===== config.mk =====
export PLATFORM = ihp-sg13g2
export DESIGN_NAME = floo_eject_terminator
export DESIGN_NICKNAME = d
export VERILOG_FILES = /design/src/rtl/floo_eject_terminator.sv
export SDC_FILE = /design/constraint.sdc
export NUM_CORES = 1
export LEC_CHECK = 0
export ABC_AREA = 1
export BUFFER_PORTS_ARGS = -buffer_cell sg13g2_buf_4
export CORE_MARGIN = 22
export CORE_UTILIZATION = 24
export CTS_BUF_LIST = sg13g2_buf_2 sg13g2_buf_4 sg13g2_buf_8
export DETAILED_ROUTE_END_ITERATION = 8
export GPL_ROUTABILITY_DRIVEN = 0
export HOLD_SLACK_MARGIN = 0.05
export SETUP_SLACK_MARGIN = 0.1
export SLEW_MARGIN = 10
export SYNTH_ARGS = -nofsm -noshare
export SYNTH_HDL_FRONTEND = slang
export SYNTH_SLANG_ARGS = --single-unit

===== constraint.sdc =====
create_clock -name clk_i -period 1.51 [get_ports clk_i]
set_input_delay 0.2265 -clock clk_i [delete_from_list [all_inputs] [get_ports clk_i]]
set_output_delay 0.2265 -clock clk_i [all_outputs]
set_load 0.1 [all_outputs]

===== src/rtl/floo_eject_terminator.sv =====
// Eject-port terminator for stub tiles: sinks request flits and answers each transaction with an error response.
// Response valid the cycle after the last flit; last flits stall on a full response FIFO, others always sink while enabled.

module floo_eject_fifo #(
  parameter int unsigned Depth = 4,
  parameter int unsigned Width = 8
) (
  input  logic             clk_i,
  input  logic             rst_i,
  input  logic             push_i,
  input  logic [Width-1:0] push_dat_i,
  output logic             full_o,
  input  logic             pop_i,
  output logic [Width-1:0] pop_dat_o,
  output logic             empty_o
);
  localparam int unsigned AddrW = (Depth > 1) ? $clog2(Depth) : 1;
  localparam int unsigned CntW  = $clog2(Depth + 1);
  localparam logic [AddrW-1:0] LastPtr  = AddrW'(Depth - 1);
  localparam logic [CntW-1:0]  DepthCnt = CntW'(Depth);

  logic [Width-1:0] mem_q [Depth];
  logic [AddrW-1:0] wptr_q, wptr_d, rptr_q, rptr_d;
  logic [CntW-1:0]  cnt_q, cnt_d;
  logic             do_push, do_pop;

  assign full_o    = (cnt_q == DepthCnt);
  assign empty_o   = (cnt_q == '0);
  assign do_push   = push_i & ~full_o;
  assign do_pop    = pop_i & ~empty_o;
  assign pop_dat_o = mem_q[rptr_q];

  always_comb begin
    wptr_d = wptr_q;
    rptr_d = rptr_q;
    cnt_d  = cnt_q;
    if (do_push) wptr_d = (wptr_q == LastPtr) ? '0 : wptr_q + AddrW'(1);
    if (do_pop)  rptr_d = (rptr_q == LastPtr) ? '0 : rptr_q + AddrW'(1);
    if (do_push && !do_pop)      cnt_d = cnt_q + CntW'(1);
    else if (!do_push && do_pop) cnt_d = cnt_q - CntW'(1);
  end

  always_ff @(posedge clk_i or posedge rst_i) begin
    if (rst_i) begin
      wptr_q <= '0;
      rptr_q <= '0;
      cnt_q  <= '0;
    end else begin
      wptr_q <= wptr_d;
      rptr_q <= rptr_d;
      cnt_q  <= cnt_d;
    end
  end

  // Storage needs no reset: reads are only meaningful when non-empty.
  always_ff @(posedge clk_i) begin
    if (do_push) mem_q[wptr_q] <= push_dat_i;
  end
endmodule

module floo_eject_terminator #(
  parameter int unsigned IdWidth    = 6,
  parameter int unsigned TxnIdWidth = 4,
  parameter int unsigned RspDepth   = 4,
  parameter int unsigned CntWidth   = 16
) (
  input  logic                  clk_i,
  input  logic                  rst_i,
  input  logic                  en_i,
  input  logic                  clear_i,
  input  logic [IdWidth-1:0]    id_i,
  input  logic                  req_valid_i,
  output logic                  req_ready_o,
  input  logic [IdWidth-1:0]    req_src_id_i,
  input  logic [IdWidth-1:0]    req_dst_id_i,
  input  logic [TxnIdWidth-1:0] req_txn_id_i,
  input  logic                  req_is_write_i,
  input  logic                  req_last_i,
  output logic                  rsp_valid_o,
  input  logic                  rsp_ready_i,
  output logic [IdWidth-1:0]    rsp_src_id_o,
  output logic [IdWidth-1:0]    rsp_dst_id_o,
  output logic [TxnIdWidth-1:0] rsp_txn_id_o,
  output logic                  rsp_is_write_o,
  output logic [1:0]            rsp_err_o,
  output logic [CntWidth-1:0]   flit_cnt_o,
  output logic [CntWidth-1:0]   txn_cnt_o,
  output logic [CntWidth-1:0]   misroute_cnt_o,
  output logic                  proto_err_o,
  output logic                  busy_o
);
  typedef struct packed {
    logic [IdWidth-1:0]    src_id;
    logic [IdWidth-1:0]    dst_id;
    logic [TxnIdWidth-1:0] txn_id;
    logic                  is_write;
    logic [1:0]            err;
  } rsp_t;

  localparam int unsigned RspW = $bits(rsp_t);

  typedef enum logic {ST_IDLE, ST_BURST} state_e;

  state_e                state_q, state_d;
  logic [TxnIdWidth-1:0] burst_txn_q, burst_txn_d;
  logic [IdWidth-1:0]    burst_src_q, burst_src_d;
  logic [CntWidth-1:0]   flit_cnt_q, flit_cnt_d;
  logic [CntWidth-1:0]   txn_cnt_q, txn_cnt_d;
  logic [CntWidth-1:0]   mis_cnt_q, mis_cnt_d;
  logic                  proto_err_q, proto_err_d;

  logic idle_read_open, eff_last, accept, push, misroute, viol;
  logic fifo_full, fifo_empty;
  rsp_t push_rsp, pop_rsp, rsp_out;

  // A multi-flit read seen in IDLE is closed on the spot, so it must also respect FIFO space.
  assign idle_read_open = (state_q == ST_IDLE) & ~req_is_write_i & ~req_last_i;
  assign eff_last       = req_last_i | idle_read_open;
  assign req_ready_o    = en_i & (~eff_last | ~fifo_full);
  assign accept         = req_valid_i & req_ready_o;
  assign push           = accept & eff_last;
  assign misroute       = (req_dst_id_i != id_i);

  always_comb begin
    push_rsp          = '0;
    push_rsp.src_id   = id_i;
    push_rsp.dst_id   = req_src_id_i;
    push_rsp.txn_id   = req_txn_id_i;
    push_rsp.is_write = req_is_write_i;
    push_rsp.err      = misroute ? 2'b10 : 2'b11;
  end

  floo_eject_fifo #(
    .Depth (RspDepth),
    .Width (RspW)
  ) i_rsp_fifo (
    .clk_i      (clk_i),
    .rst_i      (rst_i),
    .push_i     (push),
    .push_dat_i (push_rsp),
    .full_o     (fifo_full),
    .pop_i      (rsp_ready_i),
    .pop_dat_o  (pop_rsp),
    .empty_o    (fifo_empty)
  );

  always_comb begin
    state_d     = state_q;
    burst_txn_d = burst_txn_q;
    burst_src_d = burst_src_q;
    viol        = 1'b0;
    case (state_q)
      ST_IDLE: begin
        if (accept) begin
          if (req_is_write_i && !req_last_i) begin
            state_d     = ST_BURST;
            burst_txn_d = req_txn_id_i;
            burst_src_d = req_src_id_i;
          end
          viol = idle_read_open;
        end
      end
      ST_BURST: begin
        if (accept) begin
          viol = (req_txn_id_i != burst_txn_q) | (req_src_id_i != burst_src_q) | ~req_is_write_i;
          if (req_last_i) state_d = ST_IDLE;
        end
      end
      default: state_d = ST_IDLE;
    endcase
  end

  function automatic logic [CntWidth-1:0] sat_inc(input logic [CntWidth-1:0] v, input logic inc);
    return (inc && (v != '1)) ? v + CntWidth'(1) : v;
  endfunction

  always_comb begin
    flit_cnt_d  = sat_inc(flit_cnt_q, accept);
    txn_cnt_d   = sat_inc(txn_cnt_q, push);
    mis_cnt_d   = sat_inc(mis_cnt_q, push & misroute);
    proto_err_d = proto_err_q | viol;
    if (clear_i) begin
      flit_cnt_d  = '0;
      txn_cnt_d   = '0;
      mis_cnt_d   = '0;
      proto_err_d = 1'b0;
    end
  end

  always_ff @(posedge clk_i or posedge rst_i) begin
    if (rst_i) begin
      state_q     <= ST_IDLE;
      burst_txn_q <= '0;
      burst_src_q <= '0;
      flit_cnt_q  <= '0;
      txn_cnt_q   <= '0;
      mis_cnt_q   <= '0;
      proto_err_q <= 1'b0;
    end else begin
      state_q     <= state_d;
      burst_txn_q <= burst_txn_d;
      burst_src_q <= burst_src_d;
      flit_cnt_q  <= flit_cnt_d;
      txn_cnt_q   <= txn_cnt_d;
      mis_cnt_q   <= mis_cnt_d;
      proto_err_q <= proto_err_d;
    end
  end

  // Response fields read as zero when nothing is pending.
  assign rsp_out        = fifo_empty ? '0 : pop_rsp;
  assign rsp_valid_o    = ~fifo_empty;
  assign rsp_src_id_o   = rsp_out.src_id;
  assign rsp_dst_id_o   = rsp_out.dst_id;
  assign rsp_txn_id_o   = rsp_out.txn_id;
  assign rsp_is_write_o = rsp_out.is_write;
  assign rsp_err_o      = rsp_out.err;

  assign flit_cnt_o     = flit_cnt_q;
  assign txn_cnt_o      = txn_cnt_q;
  assign misroute_cnt_o = mis_cnt_q;
  assign proto_err_o    = proto_err_q;
  assign busy_o         = (state_q == ST_BURST) | ~fifo_empty;
endmodule


==> results of run 1 <==
==> kinds of logic after synthesis <==
family / Yosys count / synth area share [%]
AO/OA/AOI/OAI: 163 / 11.38
multiplexers: 2 / 0.2774
buffers and inverters: 148 / 7.378
XOR/XNOR: 17 / 1.886
flip-flops: 139 / 52.05
other: 1 / 0.05547
AND/OR/NAND/NOR: 423 / 26.97
==> state kept, by name, summed over array words and instances (netlist names), 2 cells and up <==
signal / count
i_rsp_fifo.rptr_q: 2
i_rsp_fifo.mem_q: 72
txn_cnt_o: 16
i_rsp_fifo.cnt_q: 3
i_rsp_fifo.wptr_q: 2
misroute_cnt_o: 16
flit_cnt_o: 16
burst_src_q: 6
burst_txn_q: 4
==> layout make-up <==
cell class,instances,area [µm²],area share (%)
Clock buffer,49,1156,5.863
Clock inverter,11,59.88,0.3037
Inverter,98,607.8,3.083
Multi-Input combinational cell,605,5871,29.78
Sequential cell,139,6831,34.65
Tie cell,72,522.5,2.651
Timing Repair Buffer,304,4665,23.66
==> path summary, 6_finish.rpt <==
check,cells after the start,startpoint,end
worst max-delay path,12,misroute_cnt_o[1]$_DFFE_PP0P_,misroute_cnt_o[10]$_DFFE_PP0P_
worst max register to register,12,misroute_cnt_o[1]$_DFFE_PP0P_,misroute_cnt_o[10]$_DFFE_PP0P_
worst min-delay path,3,req_src_id_i[2],i_rsp_fifo.mem_q[2][8]$_DFFE_PP_
min in group asynchronous,2,rst_i,txn_cnt_o[15]$_DFFE_PP0P_
worst min register to register,2,i_rsp_fifo.mem_q[1][9]$_DFFE_PP_,i_rsp_fifo.mem_q[1][9]$_DFFE_PP_
max in group asynchronous,4,rst_i,misroute_cnt_o[12]$_DFFE_PP0P_
==> timing repair <==
action,in CTS,in global routing
pin swaps,20,43
resized for setup,79,155
setup buffers,21,23
hold endpoints to repair,0,1
hold buffers,0,1
setup endpoints to repair,77,131
==> power by group through the flow <==
| stage | registers, µW | clock network, µW | logic (µW) |
|---|---|---|---|
| 6_report | 6990 | 3640 | 7140 |
| 5_1_grt | 7080 | 3870 | 7550 |
| 4_1_cts | 6960 | 3690 | 6130 |
| 3_5_place_dp | 6980 | 0 | 5380 |
| 3_3_place_gp | 6950 | 0 | 5300 |
| 2_1_floorplan | 6950 | 0 | 3890 |
==> worst register-to-register path, delay by kind of cell, from the launching register on <==
kind | cells | stage delay, ps
buffers and inverters | 3 | 350
DFF | 1 | 190
and+or+nand+nor | 9 | 870
==> per-layer routing <==
metal   vias up  track usage (%)  routed length [µm]
Metal5        -                0                   0
Metal4        0                0                 257
Metal3       52            8.760               13800
Metal2     3015            11.46               16020
Metal1     3731                -                   -
==> per-stage QoR <==
| step | util [%] | TNS, ps | instance area (µm²) | hold slack, ps |
|---|---|---|---|---|
| 6_report | 36.65 | -5.091 | 19710 | 89.45 |
| 5_1_grt | 36.65 | -4734 | 19710 | 50.16 |
| 4_1_cts | 34.01 | 0 | 18290 | 54.07 |
| 3_5_place_dp | 30.61 | -190.6 | 16470 | 278.7 |
| 3_3_place_gp | 30.61 | 0 | 16470 | 275.6 |
| 2_1_floorplan | - | -33110 | 14440 | 264.0 |
==> layout by cell type (no fill, tap or decap), types with 6 or more instances in the layout <==
master and count:
a21oi_1 32, a21oi_2 38, a22oi_1 6, buf_1 108, buf_16 20, buf_2 25, buf_4 89, buf_8 110
dfrbpq_1 127, dfrbpq_2 12, inv_1 95, inv_2 9, nand2_1 95, nand2_2 78, nand2b_1 34, nand3_1 65
nand4_1 17, nor2_1 58, nor2_2 17, nor2b_1 9, nor3_1 29, nor3_2 11, o21ai_1 87, tiehi 72
xnor2_1 10, xor2_1 7
==> synth_stat cells <==
cell type  instances  area (µm²)
nand3b_1           1       12.70
and3_1             1       12.70
nand4_1           17       185.1
xor2_1             7       101.6
mux2_1             2       36.29
a22oi_1            6       65.09
nor2_1            75       544.3
nor4_1             4       43.55
nand3_1           65       589.7
nand2_2            8       87.09
buf_2             12       108.9
or2_2              1       10.89
buf_1             34       246.8
nand2b_1          34       308.4
buf_4              2       29.03
inv_1             98       533.4
a21oi_1           70       635.0
nor3_2             9       147.0
nand2_1          165        1198
nor2b_1           12       108.9
o21ai_1           87       789.3
nor3_1            31       281.2
tiehi              1       7.258
buf_8              2       47.17
xnor2_1           10       145.2
dfrbpq_1         139        6809
==> summary.txt, run 1 <==
Run status
  – Status: complete, but fails checks
  – Failing checks: fanout limit, setup timing

STA
  – RSZ-0062 raised after global routing: yes
  – Final Hold Vio Count: 0
  – Fmax: 0.6607 GHz
  – Final Max Tran Viols: 0
  – Minimum clock period: between 1500 and 2000 ps
  – Worst-Margin Slew: 238.5 ps
  – Slew HR: between 90% and 100%
  – Setup slack after layout: -3.589 ps
  – Final Skew: 8.009 ps
  – Pins over their fanout limit: 1
  – Setup violators final: 2
  – Final Cycle Share: 100.2%

Die
  – Row count: between 60 and 70
  – Core area: between 50000 and 60000 µm²
  – Initial Utilization: 24.32%
  – Total Die Area: just under 80000 µm²
  – Overall die height: about 280 µm
  – Horiz. Die Dim: 277.5 µm
  – Io pins: ~100
  – Tapcells: 0

Power and ir drop
  – Switching Share: between 30% and 40%
  – Clk pwr share: 20.5%
  – Internal Pwr Total: around 12000 µW
  – Switch Pwr: ~5600 µW
  – Power Density: between 900 and 1000 nW/µm²
  – Lkg Pwr: ~2.3 µW
  – Logic pwr share: roughly two fifths
  – Worst vdd ir: 8.610 mV
  – Seq pwr share: between 30 and 40%
  – Final Power: around 18000 µW

Hold path
  – Tightest Hold Check Type: in -> reg

Setup path
  – Slowest Stage Delay on Critical Path: roughly 190 ps
  – CP Data Required Time: approximately 1700 ps
  – Top cell family by delay on the critical path: simple AND/OR/NAND/NOR gates
  – CP Launch Type: flop
  – Slowest CP cell: dfrbpq_2
  – Buf/Inv on CP: 3
  – CP endpoint kind: flop
  – Internal reg-to-reg setup slack: -4 ps
  – WS Path Type: reg -> reg
  – CP Cell Sequence: nand2_2, nor3_2, nand4_1, nor3_2, nand4_1, buf_2, nor3_2, nand3_1, buf_4, buf_8, nand4_1, nand2_1
  – Crit-path max FO: 8
  – WP data arrival: ~1700 ps

Detailed routing
  – Drt initial violations: approximately 220
  – DR vias/cell: 5.319
  – Antenna viol nets, final: 0
  – Total number of vias: about 7000
  – Drt drc: 0
  – Detailed Route WL: approximately 30000 µm
  – Pre-antenna DRT Iters: 4
  – Per-cell routed wire length: ~24 µm

GRT
  – GRT Util Overall: 4.991%
  – Grt ovf: 0
  – Antenna violations before repair: 0
  – Vias in the first global route: ~7000
  – First-pass GRT wire length: around 45000 µm
  – Largest net degree at the start of global routing: 17

Place
  – HPWL Detailed: 22600 µm
  – # placed instances: approximately 1200
  – PortBufs: 100
  – Setup slack at placement: -39.31 ps

Finish
  – Fill cells: between 3000 and 4000
  – Nets: between 1000 and 1500
  – Finished Layout Cells: approximately 1300
  – Area growth syn-to-layout: 50.67%
  – Antenna Diode Count: 0
  – Share of layout cells above drive strength 1: between 30% and 40%

Clock tree
  – Worst skew pair latency: 300 ps
  – Clk buf depth: 3
  – Worst-path clk slew: 30 ps
  – CTS sink count: approximately 140
  – CTS Buf Count: between 40 and 50
  – Root Driver: buf_8
  – CTS tree: done
  – # H-tree levels: 5

Synthesis
  – Syn avg cell area: 14.65 µm²
  – Number of synthesized register bits: 139
  – Syn Inst Count: about 890
  – Distinct cells, synth: 26
  – Post-Syn Area: between 10000 and 15000 µm²
  – Sequential fraction of the synthesis area: approximately 52%
  – Synth Warn #: 1

Run
  – Total of max-cap violations: 0
Note: power is estimated with default switching activity, not from simulation.
==> run 2: changes to the inputs <==
--- a/config.mk
+++ b/config.mk
@@ -8,11 +8,12 @@
 export ABC_AREA = 1
 export BUFFER_PORTS_ARGS = -buffer_cell sg13g2_buf_4
 export CORE_MARGIN = 22
-export CORE_UTILIZATION = 24
+export CORE_UTILIZATION = 53
 export CTS_BUF_LIST = sg13g2_buf_2 sg13g2_buf_4 sg13g2_buf_8
 export DETAILED_ROUTE_END_ITERATION = 8
 export GPL_ROUTABILITY_DRIVEN = 0
 export HOLD_SLACK_MARGIN = 0.05
+export PLACE_DENSITY = 0.79
 export SETUP_SLACK_MARGIN = 0.1
 export SLEW_MARGIN = 10
 export SYNTH_ARGS = -nofsm -noshare
==> summary.txt, run 2 (same netlist as run 1, synthesis figures left out) <==
Setup path
  – Launch point of the worst reg-to-reg path: flit_cnt_o[3]$_DFFE_PP0P_ (was misroute_cnt_o[1]$_DFFE_PP0P_)
  – Critical Path Source: flit_cnt_o[3]$_DFFE_PP0P_ (was misroute_cnt_o[1]$_DFFE_PP0P_)
  – WP data arrival: 1780 ps (was 1690 ps)
  – WS Path Type: reg -> reg (unchanged)
  – Internal reg-to-reg setup slack: -90 ps (was -4 ps)
  – RR Endpoint: flit_cnt_o[7]$_DFFE_PP0P_ (was misroute_cnt_o[10]$_DFFE_PP0P_)
  – CP Data Required Time: 1690 ps (about the same)
  – Critical path endpoint: flit_cnt_o[7]$_DFFE_PP0P_ (was misroute_cnt_o[10]$_DFFE_PP0P_)
  – Worst R2R Path Depth: 13 (was 12)
  – CP endpoint kind: flop (unchanged)
  – Crit-path max FO: 3 (was 8)
  – CP Launch Type: flop (unchanged)

STA
  – Final Cycle Share: 105.9% (was 100.2%)
  – Worst-Margin Slew: 247.2 ps (was 238.5 ps)
  – Setup slack after layout: -88.41 ps (was -3.589 ps)
  – Slew HR: 90.14% (was 90.49%)
  – Final Max Tran Viols: 0 (unchanged)
  – Pins over their fanout limit: 1 (unchanged)
  – Fmax: 0.6256 GHz (was 0.6607 GHz)
  – Setup violators final: 28 (was 2)
  – RSZ-0062 raised after global routing: yes (unchanged)
  – Final Skew: 5.579 ps (was 8.009 ps)
  – Minimum clock period: 1598 ps (was 1514 ps)
  – Final Hold Vio Count: 0 (unchanged)

Run
  – Total of max-cap violations: 0 (unchanged)

Detailed routing
  – DR vias/cell: 5.565 (was 5.319)
  – Routed length on Metal3: 12100 µm (was 13800 µm)
  – Drt initial violations: 434 (was 219)
  – Pre-antenna DRT Iters: 5 (was 4)
  – Detailed Route WL: 29290 µm (was 30080 µm)
  – Total number of vias: 7106 (was 6798)
  – Per-cell routed wire length: 22.93 µm (was 23.53 µm)
  – Antenna viol nets, final: 0 (unchanged)
  – Drt drc: 0 (unchanged)
  – Metal2 Wirelength: 15760 µm (was 16020 µm)
  – WL Metal4: 1351 µm (was 257 µm)

Clock tree
  – # H-tree levels: 5 (unchanged)
  – Hold_buf cts: 0 (unchanged)
  – CTS sink count: 139 (unchanged)
  – CTS Buf Count: 49 (unchanged)
  – Worst-path clk slew: 20 ps (was 30 ps)
  – CTS tree: done (unchanged)
  – Clk buf depth: 3 (unchanged)
  – Root Driver: buf_8 (unchanged)
  – Worst skew pair latency: 300 ps (about the same)

Place
  – HPWL Detailed: 20210 µm (was 22600 µm)
  – PortBufs: 100 (unchanged)
  – # placed instances: 1146 (was 1173)

Finish
  – Commonest non-fill, non-tap cell in the layout: buf_1 (was dfrbpq_1)
  – Max reg flops: 72 (unchanged)
  – Multi-input logic area: 5821 µm² (was 5871 µm²)
  – Share of layout cells above drive strength 1: 29.99% (was 32.86%)
  – Antenna Diode Count: 0 (unchanged)
  – Fill cells: 981 (was 3410)
  – Area growth syn-to-layout: 44.35% (was 50.67%)
  – Commonest non-fill, non-tap cells in the layout: 131 x buf_1, 126 x dfrbpq_1, 112 x nand2_1 (was 127 x dfrbpq_1, 110 x buf_8, 108 x buf_1)
  – Biggest register: i_rsp_fifo.mem_q (unchanged)
  – Fin util: 77.64% (was 36.65%)
  – Finished Layout Cells: 1277 (was 1278)
  – Nets: 1298 (was 1299)
  – Register Area: 6833 µm² (was 6831 µm²)

Die
  – Row count: 41 (was 61)
  – Horiz. Die Dim: 201.1 µm (was 277.5 µm)
  – Overall die height: 201.1 µm (was 277.5 µm)
  – Tapcells: 0 (unchanged)
  – Initial Utilization: 53.79% (was 24.32%)
  – Io pins: 101 (unchanged)
  – Core area: 24330 µm² (was 53790 µm²)
  – Total Die Area: 40450 µm² (was 77000 µm²)

GRT
  – Vias in the first global route: 6974 (was 6988)
  – First-pass GRT wire length: 43890 µm (was 45380 µm)
  – GRT Util Overall: 9.364% (was 4.991%)
  – Largest net degree at the start of global routing: 17 (unchanged)
  – Grt ovf: 0 (unchanged)
  – Antenna violations before repair: 0 (unchanged)

Power and ir drop
  – Worst vdd ir: 27.12 mV (was 8.610 mV)
  – Lkg Pwr: 0.5137 µW (was 2.287 µW)
  – Power Density: 905.3 nW/µm² (was 901.5 nW/µm²)

Hold path
  – Tightest Hold Check Type: in -> reg (unchanged)

Run status
  – Failing checks: fanout limit, setup timing (unchanged)
  – Status: complete, but fails checks (unchanged)
[run 2: changes by cell type in the layout (fill, tap and decap cells not counted), moves of 5 or more]
cell,before,now
buf_1,108,131
nand2_2,78,61
buf_16,20,7
nand2_1,95,112
buf_8,110,92
buf_2,25,30
[run 2: worst max-delay path, cell delays in order (launching register included)]
cell and delay, ps:
dfrbpq_1 190, inv_1 50, nor3_2 110, nand4_1 170, nor3_2 130, nand4_1 170
nor3_2 120, nand3_1 140, buf_1 110, buf_1 70, buf_2 90, nand2_2 30
nand2_2 50, a21oi_2 50
[run 2: timing repair]
item                                    4_1_cts  5_1_grt
endpoints found under the setup margin       73      132
pin swaps                                     8       25
setup buffers                                34       37
resized for setup                            45      125
[run 2: worst min path at each step]
stage,start,end,slack [ps],cells after the start
finish,req_src_id_i[4],i_rsp_fifo.mem_q[2][10]$_DFFE_PP_,90,3
global route,req_src_id_i[4],i_rsp_fifo.mem_q[2][10]$_DFFE_PP_,50,3
CTS,req_src_id_i[4],i_rsp_fifo.mem_q[2][10]$_DFFE_PP_,60,3
detailed placement,i_rsp_fifo.mem_q[1][14]$_DFFE_PP_,i_rsp_fifo.mem_q[1][14]$_DFFE_PP_,280,2
global placement,i_rsp_fifo.mem_q[1][12]$_DFFE_PP_,i_rsp_fifo.mem_q[1][12]$_DFFE_PP_,280,2
floorplan,i_rsp_fifo.mem_q[1][2]$_DFFE_PP_,i_rsp_fifo.mem_q[1][2]$_DFFE_PP_,260,2
[run 2: stage by stage]
step	area, µm²	setup TNS, ps	power (µW)	setup WS (ps)	hold slack (ps)
2_1_floorplan	14440	-33110	10840	-578.4	264.0
5_1_grt	18890	-5414	17790	-158.9	52.48
3_3_place_gp	16160	-38.90	12130	-35.94	275.5
4_1_cts	17890	0	16350	29.69	61.28
6_report	18890	-990.5	17100	-88.41	89.47
3_5_place_dp	16160	-146.6	12240	-55.94	278.7
[run 2: report_power, final]
group	switching [µW]	total [µW]	internal (µW)
Sequential	400	6980	6580
Clock	1220	3610	2390
Combinational	3830	6510	2680
[run 2: final cells by class]
class	instances	share of cell area, %
Multi-Input combinational cell	605	30.82
Inverter	98	3.199
Clock inverter	11	0.3170
Clock buffer	49	6.120
Timing Repair Buffer	303	20.60
Tie cell	72	2.767
Sequential cell	139	36.18
[run 2: routing by layer]
metal   global-route usage, %  vias up  share of wire (%)
Metal5                      0        -               0.27
Metal3                  14.32      216                 41
Metal2                  23.95     3167                 54
Metal4                 0.3131       11                4.6
Metal1                      -     3712                  -
